==> src/rtl/jtpopeye_dma.sv <==
// Vertical-blank DMA sequencer: copies the object table from main RAM into the object buffer.
// Optional grant watchdog in REQ is built only when JTPOPEYE_DMA_WATCHDOG_EN is defined.
module jtpopeye_dma #(
    parameter int unsigned DMA_LEN    = 768,
    parameter int unsigned GRANT_WAIT = 255
) (
    input  logic       clk,
    input  logic       rst_n,
    input  logic       cen,
    input  logic       VB,
    output logic       busrq_n,
    input  logic       busak_n,
    output logic       dma_cs,
    output logic [9:0] AD_DMA,
    input  logic [7:0] DD_DMA,
    output logic [9:0] obj_addr,
    output logic [7:0] obj_dout,
    output logic       obj_we,
    output logic       busy,
    output logic       done,
    output logic       dma_err
);

    typedef enum logic [2:0] {
        ST_IDLE  = 3'd0,
        ST_REQ   = 3'd1,
        ST_XFER  = 3'd2,
        ST_DRAIN = 3'd3,
        ST_REL   = 3'd4
    } state_t;

    localparam logic [9:0] LAST_ADDR = 10'(DMA_LEN - 1);

    state_t     state_q, state_d;
    logic       vbl_q, vbl_d;
    logic       busrq_n_q, busrq_n_d;
    logic       dma_cs_q, dma_cs_d;
    logic [9:0] ad_dma_q, ad_dma_d;
    logic [9:0] ad_prev_q, ad_prev_d;
    logic       fill_q, fill_d;
    logic [9:0] obj_addr_q, obj_addr_d;
    logic [7:0] obj_dout_q, obj_dout_d;
    logic       obj_we_q, obj_we_d;
    logic       busy_q, busy_d;
    logic       done_q, done_d;
    logic       dma_err_q, dma_err_d;

`ifdef JTPOPEYE_DMA_WATCHDOG_EN
    localparam int WD_W = (GRANT_WAIT > 1) ? $clog2(GRANT_WAIT) : 1;
    localparam logic [WD_W-1:0] WD_LAST = WD_W'(GRANT_WAIT - 1);
    logic [WD_W-1:0] wd_cnt_q, wd_cnt_d;
`else
    // Without the watchdog REQ waits indefinitely, so GRANT_WAIT has no effect.
    if (GRANT_WAIT == 0) begin : g_grant_wait_unused
    end
`endif

    // Next-state and registered-output computation for the DMA sequencer.
    always_comb begin
        state_d    = state_q;
        vbl_d      = VB;
        busrq_n_d  = busrq_n_q;
        dma_cs_d   = dma_cs_q;
        ad_dma_d   = ad_dma_q;
        ad_prev_d  = ad_dma_q;
        fill_d     = fill_q;
        obj_addr_d = obj_addr_q;
        obj_dout_d = obj_dout_q;
        obj_we_d   = 1'b0;
        done_d     = 1'b0;
        dma_err_d  = dma_err_q;
`ifdef JTPOPEYE_DMA_WATCHDOG_EN
        wd_cnt_d   = {WD_W{1'b0}};
`endif
        case (state_q)
            ST_IDLE: begin
                busrq_n_d = 1'b1;
                dma_cs_d  = 1'b0;
                if (VB && !vbl_q) begin
                    busrq_n_d = 1'b0;
                    dma_err_d = 1'b0;
                    state_d   = ST_REQ;
                end else begin
                    state_d   = ST_IDLE;
                end
            end
            ST_REQ: begin
                busrq_n_d = 1'b0;
                if (!busak_n) begin
                    ad_dma_d = 10'd0;
                    dma_cs_d = 1'b1;
                    fill_d   = 1'b1;
                    state_d  = ST_XFER;
                end else begin
`ifdef JTPOPEYE_DMA_WATCHDOG_EN
                    if (wd_cnt_q == WD_LAST) begin
                        dma_err_d = 1'b1;
                        busrq_n_d = 1'b1;
                        state_d   = ST_REL;
                    end else begin
                        wd_cnt_d  = wd_cnt_q + {{(WD_W-1){1'b0}}, 1'b1};
                    end
`else
                    state_d = ST_REQ;
`endif
                end
            end
            ST_XFER: begin
                // A lost grant overrides everything, including the last-address exit.
                if (busak_n) begin
                    dma_err_d = 1'b1;
                    dma_cs_d  = 1'b0;
                    busrq_n_d = 1'b1;
                    state_d   = ST_REL;
                end else begin
                    fill_d = 1'b0;
                    if (!fill_q) begin
                        obj_we_d   = 1'b1;
                        obj_addr_d = ad_prev_q;
                        obj_dout_d = DD_DMA;
                    end else begin
                        obj_we_d   = 1'b0;
                    end
                    if (ad_dma_q == LAST_ADDR) begin
                        state_d  = ST_DRAIN;
                    end else begin
                        ad_dma_d = ad_dma_q + 10'd1;
                    end
                end
            end
            ST_DRAIN: begin
                obj_we_d   = 1'b1;
                obj_addr_d = LAST_ADDR;
                obj_dout_d = DD_DMA;
                dma_cs_d   = 1'b0;
                busrq_n_d  = 1'b1;
                done_d     = 1'b1;
                state_d    = ST_REL;
            end
            ST_REL: begin
                busrq_n_d = 1'b1;
                if (busak_n) begin
                    state_d = ST_IDLE;
                end else begin
                    state_d = ST_REL;
                end
            end
            default: begin
                busrq_n_d = 1'b1;
                dma_cs_d  = 1'b0;
                state_d   = ST_IDLE;
            end
        endcase
        busy_d = (state_d != ST_IDLE);
    end

    // State and output registers, advancing only on cen.
    always_ff @(posedge clk or negedge rst_n) begin
        if (!rst_n) begin
            state_q    <= ST_IDLE;
            vbl_q      <= 1'b0;
            busrq_n_q  <= 1'b1;
            dma_cs_q   <= 1'b0;
            ad_dma_q   <= 10'd0;
            ad_prev_q  <= 10'd0;
            fill_q     <= 1'b0;
            obj_addr_q <= 10'd0;
            obj_dout_q <= 8'd0;
            obj_we_q   <= 1'b0;
            busy_q     <= 1'b0;
            done_q     <= 1'b0;
            dma_err_q  <= 1'b0;
        end else if (cen) begin
            state_q    <= state_d;
            vbl_q      <= vbl_d;
            busrq_n_q  <= busrq_n_d;
            dma_cs_q   <= dma_cs_d;
            ad_dma_q   <= ad_dma_d;
            ad_prev_q  <= ad_prev_d;
            fill_q     <= fill_d;
            obj_addr_q <= obj_addr_d;
            obj_dout_q <= obj_dout_d;
            obj_we_q   <= obj_we_d;
            busy_q     <= busy_d;
            done_q     <= done_d;
            dma_err_q  <= dma_err_d;
        end
    end

`ifdef JTPOPEYE_DMA_WATCHDOG_EN
    // Grant watchdog counter, cleared whenever REQ is not waiting.
    always_ff @(posedge clk or negedge rst_n) begin
        if (!rst_n) begin
            wd_cnt_q <= {WD_W{1'b0}};
        end else if (cen) begin
            wd_cnt_q <= wd_cnt_d;
        end
    end
`endif

    assign busrq_n  = busrq_n_q;
    assign dma_cs   = dma_cs_q;
    assign AD_DMA   = ad_dma_q;
    assign obj_addr = obj_addr_q;
    assign obj_dout = obj_dout_q;
    assign obj_we   = obj_we_q;
    assign busy     = busy_q;
    assign done     = done_q;
    assign dma_err  = dma_err_q;

endmodule
==> config.mk <==
export PLATFORM = ihp-sg13g2
export DESIGN_NAME = jtpopeye_dma
export DESIGN_NICKNAME = d
export VERILOG_FILES = /design/src/rtl/jtpopeye_dma.sv
export SDC_FILE = /design/constraint.sdc
export NUM_CORES = 1
export LEC_CHECK = 0
export BUFFER_PORTS_ARGS = -buffer_cell sg13g2_buf_4
export CAP_MARGIN = 0
export CORE_ASPECT_RATIO = 1.1
export CORE_MARGIN = 24
export CORE_UTILIZATION = 32
export DETAILED_ROUTE_END_ITERATION = 6
export GPL_TIMING_DRIVEN = 0
export SYNTH_ARGS = -nofsm -noshare
export SYNTH_HDL_FRONTEND = slang
export SYNTH_SLANG_ARGS = --single-unit
==> constraint.sdc <==
create_clock -name clk -period 1.4 [get_ports clk]
set_input_delay 0.28 -clock clk [delete_from_list [all_inputs] [get_ports clk]]
set_output_delay 0.28 -clock clk [all_outputs]
set_load 0.05 [all_outputs]
==> ihp-sg13g2_excerpts/config.mk <==
# From ihp-sg13g2/config.mk (excerpt)
# The design's config.mk overrides what is set with ?=.
export DONT_USE_CELLS += \
sg13g2_lgcp_1 \
sg13g2_sighold \
sg13g2_slgcp_1 \
sg13g2_dfrbp_2
export MIN_ROUTING_LAYER    ?= Metal2
export MAX_ROUTING_LAYER    ?= Metal5
==> ihp-sg13g2_excerpts/tech.lef <==
# From ihp-sg13g2/lef/sg13g2_tech.lef (excerpt)
LAYER Metal1
  TYPE ROUTING ;
  DIRECTION HORIZONTAL ;
  PITCH 0.42 ;
  WIDTH 0.16 ;
END Metal1
LAYER Metal2
  TYPE ROUTING ;
  DIRECTION VERTICAL ;
  PITCH 0.48 ;
  WIDTH 0.20 ;
END Metal2
LAYER Metal3
  TYPE ROUTING ;
  DIRECTION HORIZONTAL ;
  PITCH 0.42 ;
  WIDTH 0.20 ;
END Metal3
LAYER Metal4
  TYPE ROUTING ;
  DIRECTION VERTICAL ;
  PITCH 0.48 ;
  WIDTH 0.20 ;
END Metal4
LAYER Metal5
  TYPE ROUTING ;
  DIRECTION HORIZONTAL ;
  PITCH 0.42 ;
  WIDTH 0.20 ;
END Metal5
# From ihp-sg13g2/lef/sg13g2_stdcell.lef (excerpt)
SITE CoreSite
  CLASS CORE ;
  SIZE 0.48 BY 3.78 ;
END CoreSite
==> ihp-sg13g2_excerpts/setRC.tcl <==
# From ihp-sg13g2/setRC.tcl (excerpt)
# Resistance in kohm and capacitance in pF, per um of wire. Final timing uses extracted values instead.
set_layer_rc -layer Metal2 -resistance 2.53519E-03 -capacitance 1.69121E-04
set_layer_rc -layer Metal3 -resistance 1.54329E-03 -capacitance 1.82832E-04
set_layer_rc -layer Metal4 -resistance 6.31424E-04 -capacitance 1.66454E-04
set_layer_rc -layer Metal5 -resistance 6.84051E-04 -capacitance 8.57431E-05
set_wire_rc -signal -resistance 2.07259E-03 -capacitance 1.73072E-04
set_wire_rc -clock -resistance 2.48603E-03 -capacitance 1.44812E-04
==> ihp-sg13g2_excerpts/cells.lib <==
/* An excerpt, not the whole library; the values are those that the flow read. It holds, for a
   selection of cell families, the type with the most total area after synthesis. Some cells of the
   worst setup path after synthesis are included. Some of that path's arcs have their delay table,
   with only the index points near the path's slews and loads. Where several tables fit an arc's
   edges, the slowest sets its delay; tables that set no delay on this path are left out. Everything
   else is left out. */
/* ihp-sg13g2/lib/sg13g2_stdcell_typ_1p20V_25C.lib */
library (sg13g2_stdcell_typ_1p20V_25C) {
  delay_model : table_lookup;
  capacitive_load_unit (1,pf);
  leakage_power_unit : "1pW";
  time_unit : "1ns";
  voltage_unit : "1V";
  nom_temperature : 25;
  nom_voltage : 1.2;
  operating_conditions (sg13g2_stdcell_typ_1p20V_25C) {
    process : 1;
    temperature : 25;
    voltage : 1.2;
  }
  lu_table_template (TIMING_DELAY_7x7ds1) {
    variable_1 : input_net_transition;
    variable_2 : total_output_net_capacitance;
  }
  cell (sg13g2_dfrbpq_1) {
    area : 48.9888;
    cell_leakage_power : 510.516;
    pin (Q) {
      direction : "output";
      function : "IQ";
      max_capacitance : 0.3;
      timing () {
        related_pin : "CLK";
        timing_sense : non_unate;
        timing_type : rising_edge;
        cell_rise (TIMING_DELAY_7x7ds1) {
          index_1 ("0.0186, 0.0966");
          index_2 ("0.039, 0.0648, 0.108, 0.18");
          values ( \
            "0.264872, 0.336742, 0.456284, 0.655461", \
            "0.303134, 0.374646, 0.494267, 0.693571" \
          );
        }
      }
    }
    pin (CLK) {
      direction : "input";
      capacitance : 0.00276968;
    }
    pin (D) {
      direction : "input";
      capacitance : 0.00141962;
    }
    pin (RESET_B) {
      direction : "input";
      capacitance : 0.00508666;
    }
    ff (IQ,IQN) {
      clear : "RESET_B'";
      clocked_on : "CLK";
      next_state : "D";
    }
  }
  cell (sg13g2_mux2_1) {
    area : 18.144;
    cell_leakage_power : 246.339;
    pin (X) {
      direction : "output";
      function : "(!S*A0)+(S*A1)";
      max_capacitance : 0.3;
      timing () {
        related_pin : "S";
        timing_sense : negative_unate;
        timing_type : combinational;
        when : "(A0 * !A1)";
        cell_fall (TIMING_DELAY_7x7ds1) {
          index_1 ("0.0186, 0.0966, 0.174");
          index_2 ("0.001, 0.0234, 0.039");
          values ( \
            "0.138607, 0.204684, 0.240811", \
            "0.171992, 0.237997, 0.274246", \
            "0.193266, 0.259153, 0.295551" \
          );
        }
      }
    }
    pin (A0) {
      direction : "input";
      capacitance : 0.00278055;
    }
    pin (A1) {
      direction : "input";
      capacitance : 0.00288461;
    }
    pin (S) {
      direction : "input";
      capacitance : 0.00505031;
    }
  }
  cell (sg13g2_nand2_1) {
    area : 7.2576;
    cell_leakage_power : 81.2456;
    pin (Y) {
      direction : "output";
      function : "!(A*B)";
      max_capacitance : 0.3;
    }
    pin (A) {
      direction : "input";
      capacitance : 0.00288593;
    }
    pin (B) {
      direction : "input";
      capacitance : 0.00297812;
    }
  }
  cell (sg13g2_nand4_1) {
    area : 10.8864;
    pin (Y) {
      direction : "output";
      function : "!(A*B*C*D)";
      max_capacitance : 0.3;
      timing () {
        related_pin : "B";
        timing_sense : negative_unate;
        timing_type : combinational;
        cell_fall (TIMING_DELAY_7x7ds1) {
          index_1 ("0.0966, 0.174, 0.3294, 0.6408");
          index_2 ("0.001, 0.0234");
          values ( \
            "0.0971045, 0.281225", \
            "0.115536, 0.311595", \
            "0.142168, 0.366828", \
            "0.179651, 0.458491" \
          );
        }
      }
    }
    pin (A) {
      direction : "input";
      capacitance : 0.00287103;
    }
    pin (B) {
      direction : "input";
      capacitance : 0.00301034;
    }
    pin (C) {
      direction : "input";
      capacitance : 0.00302907;
    }
    pin (D) {
      direction : "input";
      capacitance : 0.00299934;
    }
  }
  cell (sg13g2_nor2b_1) {
    area : 9.072;
    pin (Y) {
      direction : "output";
      function : "!(A+!B_N)";
      max_capacitance : 0.3;
      timing () {
        related_pin : "B_N";
        timing_sense : positive_unate;
        timing_type : combinational;
        cell_rise (TIMING_DELAY_7x7ds1) {
          index_1 ("0.0966, 0.174, 0.3294");
          index_2 ("0.001, 0.0234, 0.039");
          values ( \
            "0.105429, 0.236985, 0.327056", \
            "0.126989, 0.258726, 0.348764", \
            "0.15766, 0.290193, 0.380441" \
          );
        }
      }
    }
    pin (A) {
      direction : "input";
      capacitance : 0.00292348;
    }
    pin (B_N) {
      direction : "input";
      capacitance : 0.00226593;
    }
  }
  cell (sg13g2_nor4_1) {
    area : 10.8864;
    pin (Y) {
      direction : "output";
      function : "!(A+B+C+D)";
      max_capacitance : 0.3;
      timing () {
        related_pin : "D";
        timing_sense : negative_unate;
        timing_type : combinational;
        cell_rise (TIMING_DELAY_7x7ds1) {
          index_1 ("0.174, 0.3294");
          index_2 ("0.001, 0.0234, 0.039");
          values ( \
            "0.114737, 0.393262, 0.577371", \
            "0.142229, 0.450934, 0.636209" \
          );
        }
      }
    }
    pin (A) {
      direction : "input";
      capacitance : 0.00298675;
    }
    pin (B) {
      direction : "input";
      capacitance : 0.003003;
    }
    pin (C) {
      direction : "input";
      capacitance : 0.00297233;
    }
    pin (D) {
      direction : "input";
      capacitance : 0.00283259;
    }
  }
  cell (sg13g2_o21ai_1) {
    area : 9.072;
    cell_leakage_power : 126.64;
    pin (Y) {
      direction : "output";
      function : "!((A1+A2)*B1)";
      max_capacitance : 0.3;
    }
    pin (A1) {
      direction : "input";
      capacitance : 0.00337155;
    }
    pin (A2) {
      direction : "input";
      capacitance : 0.0033406;
    }
    pin (B1) {
      direction : "input";
      capacitance : 0.00320963;
    }
  }
}
After elaboration in Yosys (flattened, before gate mapping)
Cells that the tools add are included.

Register bits: 49. Input port bits: 13. Output and inout port bits: 34.

Add/sub/neg operators: 1. Equal/unequal tests: 11. Mux-type cells: 30. Bitwise logic cells: 1. Reduce and logical (&&, ||, !) cells: 13.

Operator list (count): $mux W10 (5); $pmux W10 S2 (2); $mux W8 (2); $pmux W8 S2 (1); $reduce_and A4 Y1 (4); $pmux W3 S5 (1); $ne A2 B2 Y1 const B (6); $add A10 B1 Y10 const B (1); $eq A10 B10 Y1 const B (1); $mux W1 (10); $mux W3 (3); $eq A3 B2 Y1 const B (2); $pmux W1 S2 (3); $pmux W1 S3 (2); $reduce_bool A2 Y1 (3); $reduce_and A5 Y1 (1); $eq A3 B1 Y1 const B (1); $eq A3 B3 Y1 const B (1); $logic_not A3 Y1 (1); $reduce_bool A3 Y1 (1); $mux W2 (1); $reduce_and A2 Y1 (1); $logic_and A1 B1 Y1 (1); $logic_not A1 Y1 (1); $not A1 Y1 (1).

Logic depth before layout (Yosys ltp)
Depth in word-level cells: 5. Depth in mapped cells: 6. Depth with buffers taken out: 4.

Worst setup path after synthesis
No wires, ideal clock.

Path kind: register to register. From: reg ad_dma_q[0] (netlist: AD_DMA[0]). To: reg ad_dma_q[4] (netlist: AD_DMA[4]). Arrival time: 1.145 ns. Data required time: 1.278 ns. Slack: 0.133 ns. Stages on the path, launching flop included: 5. Path buffers: 0. Clock period less this slack: 1.267 ns. Cell sequence: dfrbpq_1 > nand4_1 > nor4_1 > nor2b_1 > mux2_1.

Longest elaborated chain between the ends: 4.

RTL lines: start: declaration (RTL line 38) `logic [9:0] ad_dma_q, ad_dma_d;`; start signal: assignment (RTL line 178) `ad_dma_q <= ad_dma_d;`; $add A10 B1 Y10 (RTL line 127) `ad_dma_d = ad_dma_q + 10'd1;`; $mux W10 (RTL line 124) `if (ad_dma_q == LAST_ADDR) begin`; $mux W10 (RTL line 110) `if (busak_n) begin`; $pmux W10 S2 (RTL line 75) `case (state_q)`.

Parallel ways exist; a longest one is shown, timed or not. The select of a mux whose other input is x is not followed. A chain may end at the register's enable or synchronous reset.

Worst setup path in the final report
From: reg state_q[1]. To: reg ad_dma_q[5] (netlist: AD_DMA[5]).

Longest elaborated chain between the ends: 3.

RTL lines: start: declaration (RTL line 34) `state_t state_q, state_d;`; start signal: assignment (RTL line 174) `state_q <= state_d;`; $eq A3 B2 Y1 or $eq A3 B1 Y1 (tied branches) (RTL line 75); $ne A2 B2 Y1 (no line) or $reduce_bool A2 Y1 (tied branches); $reduce_and A5 Y1 (no line).

Parallel ways exist; a longest one is shown, timed or not.

The excerpt's cells in the synthesized netlist
Cells by type: dfrbpq_1 (count 49, total area 2400.5 µm²); mux2_1 (count 28, total area 508.0 µm²); nand2_1 (count 26, total area 188.7 µm²); o21ai_1 (count 12, total area 108.9 µm²); nor4_1 (count 9, total area 98.0 µm²); nand4_1 (count 5, total area 54.4 µm²); nor2b_1 (count 4, total area 36.3 µm²); other types (21) (count 86, total area 811.0 µm²); total (count 219, total area 4205.7 µm²).

Slew, load and delay along the worst setup path after synthesis
No wires, ideal clock.

Path kind: register to register. Launch clock arrival: 0.0000 ns.

Arcs: dfrbpq_1 (arc CLK->Q, edge in and out rise->rise, input transition 0.0000 ns, fanout 8, load 0.0701 pF, cell delay 0.3424 ns, arrival at the output 0.3424 ns); nand4_1 (arc B->Y, edge in and out rise->fall, input transition 0.2904 ns, fanout 5, load 0.0147 pF, cell delay 0.2689 ns, arrival at the output 0.6113 ns); nor4_1 (arc D->Y, edge in and out fall->rise, input transition 0.2264 ns, fanout 3, load 0.0079 pF, cell delay 0.2135 ns, arrival at the output 0.8248 ns); nor2b_1 (arc B_N->Y, edge in and out rise->rise, input transition 0.2154 ns, fanout 1, load 0.0051 pF, cell delay 0.1593 ns, arrival at the output 0.9841 ns); mux2_1 (arc S->X, edge in and out rise->fall, input transition 0.0680 ns, fanout 1, load 0.0014 pF, cell delay 0.1610 ns, arrival at the output 1.1451 ns).

Arrival time: 1.1451 ns. Data required time: 1.2780 ns. Slack: 0.1329 ns.

==> summary.txt <==
Outcome
  – Run status: completed

Flow run
  – Max cap viols: 0

Route
  – 1st-pass router iterations: 4
  – DRT iter0 DRCs: 93
  – WL final: 8600 um
  – Residual DRC count: 0
  – Wire length per cell: 28.0 um
  – DR vias/cell: 6.23
  – DR vias: 1912
  – ANT nets after route: 0

Floorplan
  – Area of the die: 0.0265 mm2
  – Taps Inserted: 0
  – Die Span Y: 168 um
  – IO Pins: 47
  – Die span in x: 157 um
  – Core Rows: 31
  – Core Area: 0.0128 mm2
  – Initial Util: 32.9%

Final layout
  – Final Instance Area: 0.00525 mm2
  – Antenna cells: 0
  – Commonest cells after routing, fill and taps aside: 56 x buf_4, 49 x dfrbpq_1, 29 x buf_1
  – Syn-to-layout area delta: 24.9%
  – Nets: 315
  – Most common cell after layout, fill and taps aside: buf_4
  – Final Core Density: 41.1%
  – Share of layout cells above drive strength 1: 21.5%

GRT
  – Congestion Overflow GR: 0
  – Global-route wire length before repair: 13000 um
  – Vias in the first global route: 1889
  – Aggregate global-route resource usage: 4.48%
  – Initial antenna violation count: 0
  – Largest net degree at the start of global routing: 9

STA
  – Fin. Hold Viols: 0
  – Worst Max-Slew Pin Slew: 266 ps
  – Max-fanout violation count: 0
  – Setup ws final: 97.1 ps
  – Minimum clock period after layout: 1300 ps
  – Setup TNS: 0 ps
  – Normalized max-slew margin: 89.4%
  – RSZ-0062 raised after global routing: no
  – Max Clock Skew: 9.07 ps
  – Fin Hold WS: 232 ps
  – Achievable Freq: 0.768 GHz
  – Setup-failing EPs final: 0
  – Period Utilization, post-route: 93.1%
  – Slew Limit Fails: 0

Min path
  – Endpoint, Worst Hold: obj_dout[7]$_DFFE_PN0P_
  – Hold Path Depth: 2
  – Hold WC Path Type: in -> reg
  – Hold path startpoint: DD_DMA[7]

Setup path
  – Critical Path AT: 1420 ps
  – Crit-path max cell delay: 230 ps
  – Worst r2r src: state_q[1]$_DFFE_PN0P_
  – Critical path startpoint category: register
  – Crit. path cell count: 7
  – CP Class: reg -> reg
  – CP top delay family: buffers and inverters
  – Critical path origin: state_q[1]$_DFFE_PN0P_
  – Crit Path Max Fanout: 8
  – R2R depth: 7
  – Worst Setup End Kind: register
  – FF-to-FF End: AD_DMA[5]$_DFFE_PN0P_
  – Required @ worst endpoint: 1520 ps
  – Max stage delay cell, worst path: dfrbpq_1
  – Crit-path cells: buf_16 > buf_2 > xor2_1 > nand3_1 > buf_4 > nor4_1 > mux2_1
  – Flop2flop setup slack: 100 ps
  – Worst path bufs/invs: 3

Clock network
  – Root Driver: buf_4
  – Clock sink total: 49
  – Total CTS buffers: 9
  – Hold bufs inserted after CTS: 0
  – Depth of the CTS H-tree: 3
  – CTS tree: done
  – Worst-Skew Late Latency: 240 ps
  – CTS max path bufs: 2
  – Clock transition at path regs: 50 ps

Placed design
  – Routability Congestion: 0.465
  – Post-place instance area: 0.00500 mm2
  – Pre-CTS WS: -112 ps
  – Post-DP HPWL: 6540 um
  – I/O Buffers: 46

Synthesis
  – Top cell type's share of synthesized area: 57.1%
  – Mapped cell area: 0.00421 mm2
  – Post-synthesis sequential area ratio: 57.1%
  – Register bit count reported by yosys: 49
  – Post-synthesis cell count: 219
  – Synth Net Count: 232
  – Count of cell types in the netlist: 28
  – Synth Area per Inst: 19.2 um2
  – Ys Warns: 1
  – Largest cells by area after synthesis: dfrbpq_1 57%, mux2_1 12%, nand2_1 4.5%
  – Area leader, netlist: dfrbpq_1

Pwr
  – Total power per unit cell area: 916 mW/mm2
  – Maximum VDD drop: 13300 uV
  – Pleak: 500 nW
## synthesized netlist by cell type
cell       n
nand3b_1   1
nor4_1     9
and2_1     7
buf_16     1
a21oi_1    7
nand2b_1   5
a22oi_1    1
dfrbpq_1  49
a221oi_1   1
nor2b_1    4
nand3_1   15
nand4_1    5
and3_1     2
nor3_2     1
nand2_1   26
xnor2_1    1
xor2_1     1
o21ai_1   12
nor2b_2    1
buf_8      1
inv_1     12
buf_1      8
nor2_1    10
or2_1      1
and4_1     1
a21o_1     3
mux2_1    28
nor3_1     6
## per-layer routing
metal / track usage [%] / vias to the layer above / part of all wire, % / routed length, um
Metal1: - / 972 / - / -
Metal2: 11.7 / 868 / 53 / 4560
Metal3: 6.71 / 69 / 43 / 3670
Metal4: 0 / 3 / 4.1 / 353
Metal5: 0 / - / 0.22 / 19
## sequential cells by signal (all words and copies together) (netlist names)
| register | flops |
|---|---|
| ad_prev_q | 10 |
| fill_q | 1 |
| vbl_q | 1 |
| AD_DMA | 10 |
| dma_err | 1 |
| obj_dout | 8 |
| obj_addr | 10 |
| dma_cs | 1 |
| busy | 1 |
| done | 1 |
| state_q | 3 |
| busrq_n | 1 |
| obj_we | 1 |
## worst reg2reg max path: stages (launching register included)
cell and delay (ps):
dfrbpq_1 230, buf_16 100, buf_2 120, xor2_1 140
nand3_1 90, buf_4 110, nor4_1 190, mux2_1 210
## power breakdown
group | total (W) | switching (W) | internal [W]
logic | 0.00162 | 0.000947 | 0.000668
clock network | 0.000574 | 0.000321 | 0.000252
registers | 0.00262 | 0.000178 | 0.00245
## metrics by stage
stage,total power [W],instances
2_1_floorplan,0.00363,219
6_report,0.00481,307
3_5_place_dp,0.00426,283
4_1_cts,0.00486,305
5_1_grt,0.00504,307
3_3_place_gp,0.00422,265
## cells by family (layout without fill, tap and decap cells)
family | after synthesis | after routing | synth area share [%]
multiplexers | 28 | 28 | 12.1
AO/OA/AOI/OAI | 24 | 24 | 5.61
flip-flops | 49 | 49 | 57.1
AND/OR/NAND/NOR | 94 | 94 | 20.0
XOR/XNOR | 2 | 2 | 0.690
buffers and inverters | 22 | 110 | 4.57
## how the worst max path moves through the flow
stage | end | slack [ps]
floorplan | AD_DMA[4]$_DFFE_PN0P_ | 130
global placement | AD_DMA[5]$_DFFE_PN0P_ | 10
detailed placement | AD_DMA[5]$_DFFE_PN0P_ | -110
CTS | AD_DMA[5]$_DFFE_PN0P_ | 1
global route | AD_DMA[6]$_DFFE_PN0P_ | 10
finish | AD_DMA[5]$_DFFE_PN0P_ | 100
## layout make-up
class | instances | area, um2
plain buffers | 10 | 127
clock buffers | 9 | 131
clock inverters | 7 | 38.1
fillers | 791 | 7520
inverters | 12 | 65.3
multi-input cells | 148 | 1620
flip-flops and latches | 49 | 2400
repair buffers | 72 | 871
## timing repair
item | CTS | global route
pin swaps | 1 | 2
setup buffers | 6 | 2
endpoints found under the setup margin | 5 | 18
endpoints found under the hold margin | 0 | 0
resized for setup | 0 | 4
Note: power is estimated with default switching activity, not from simulation.
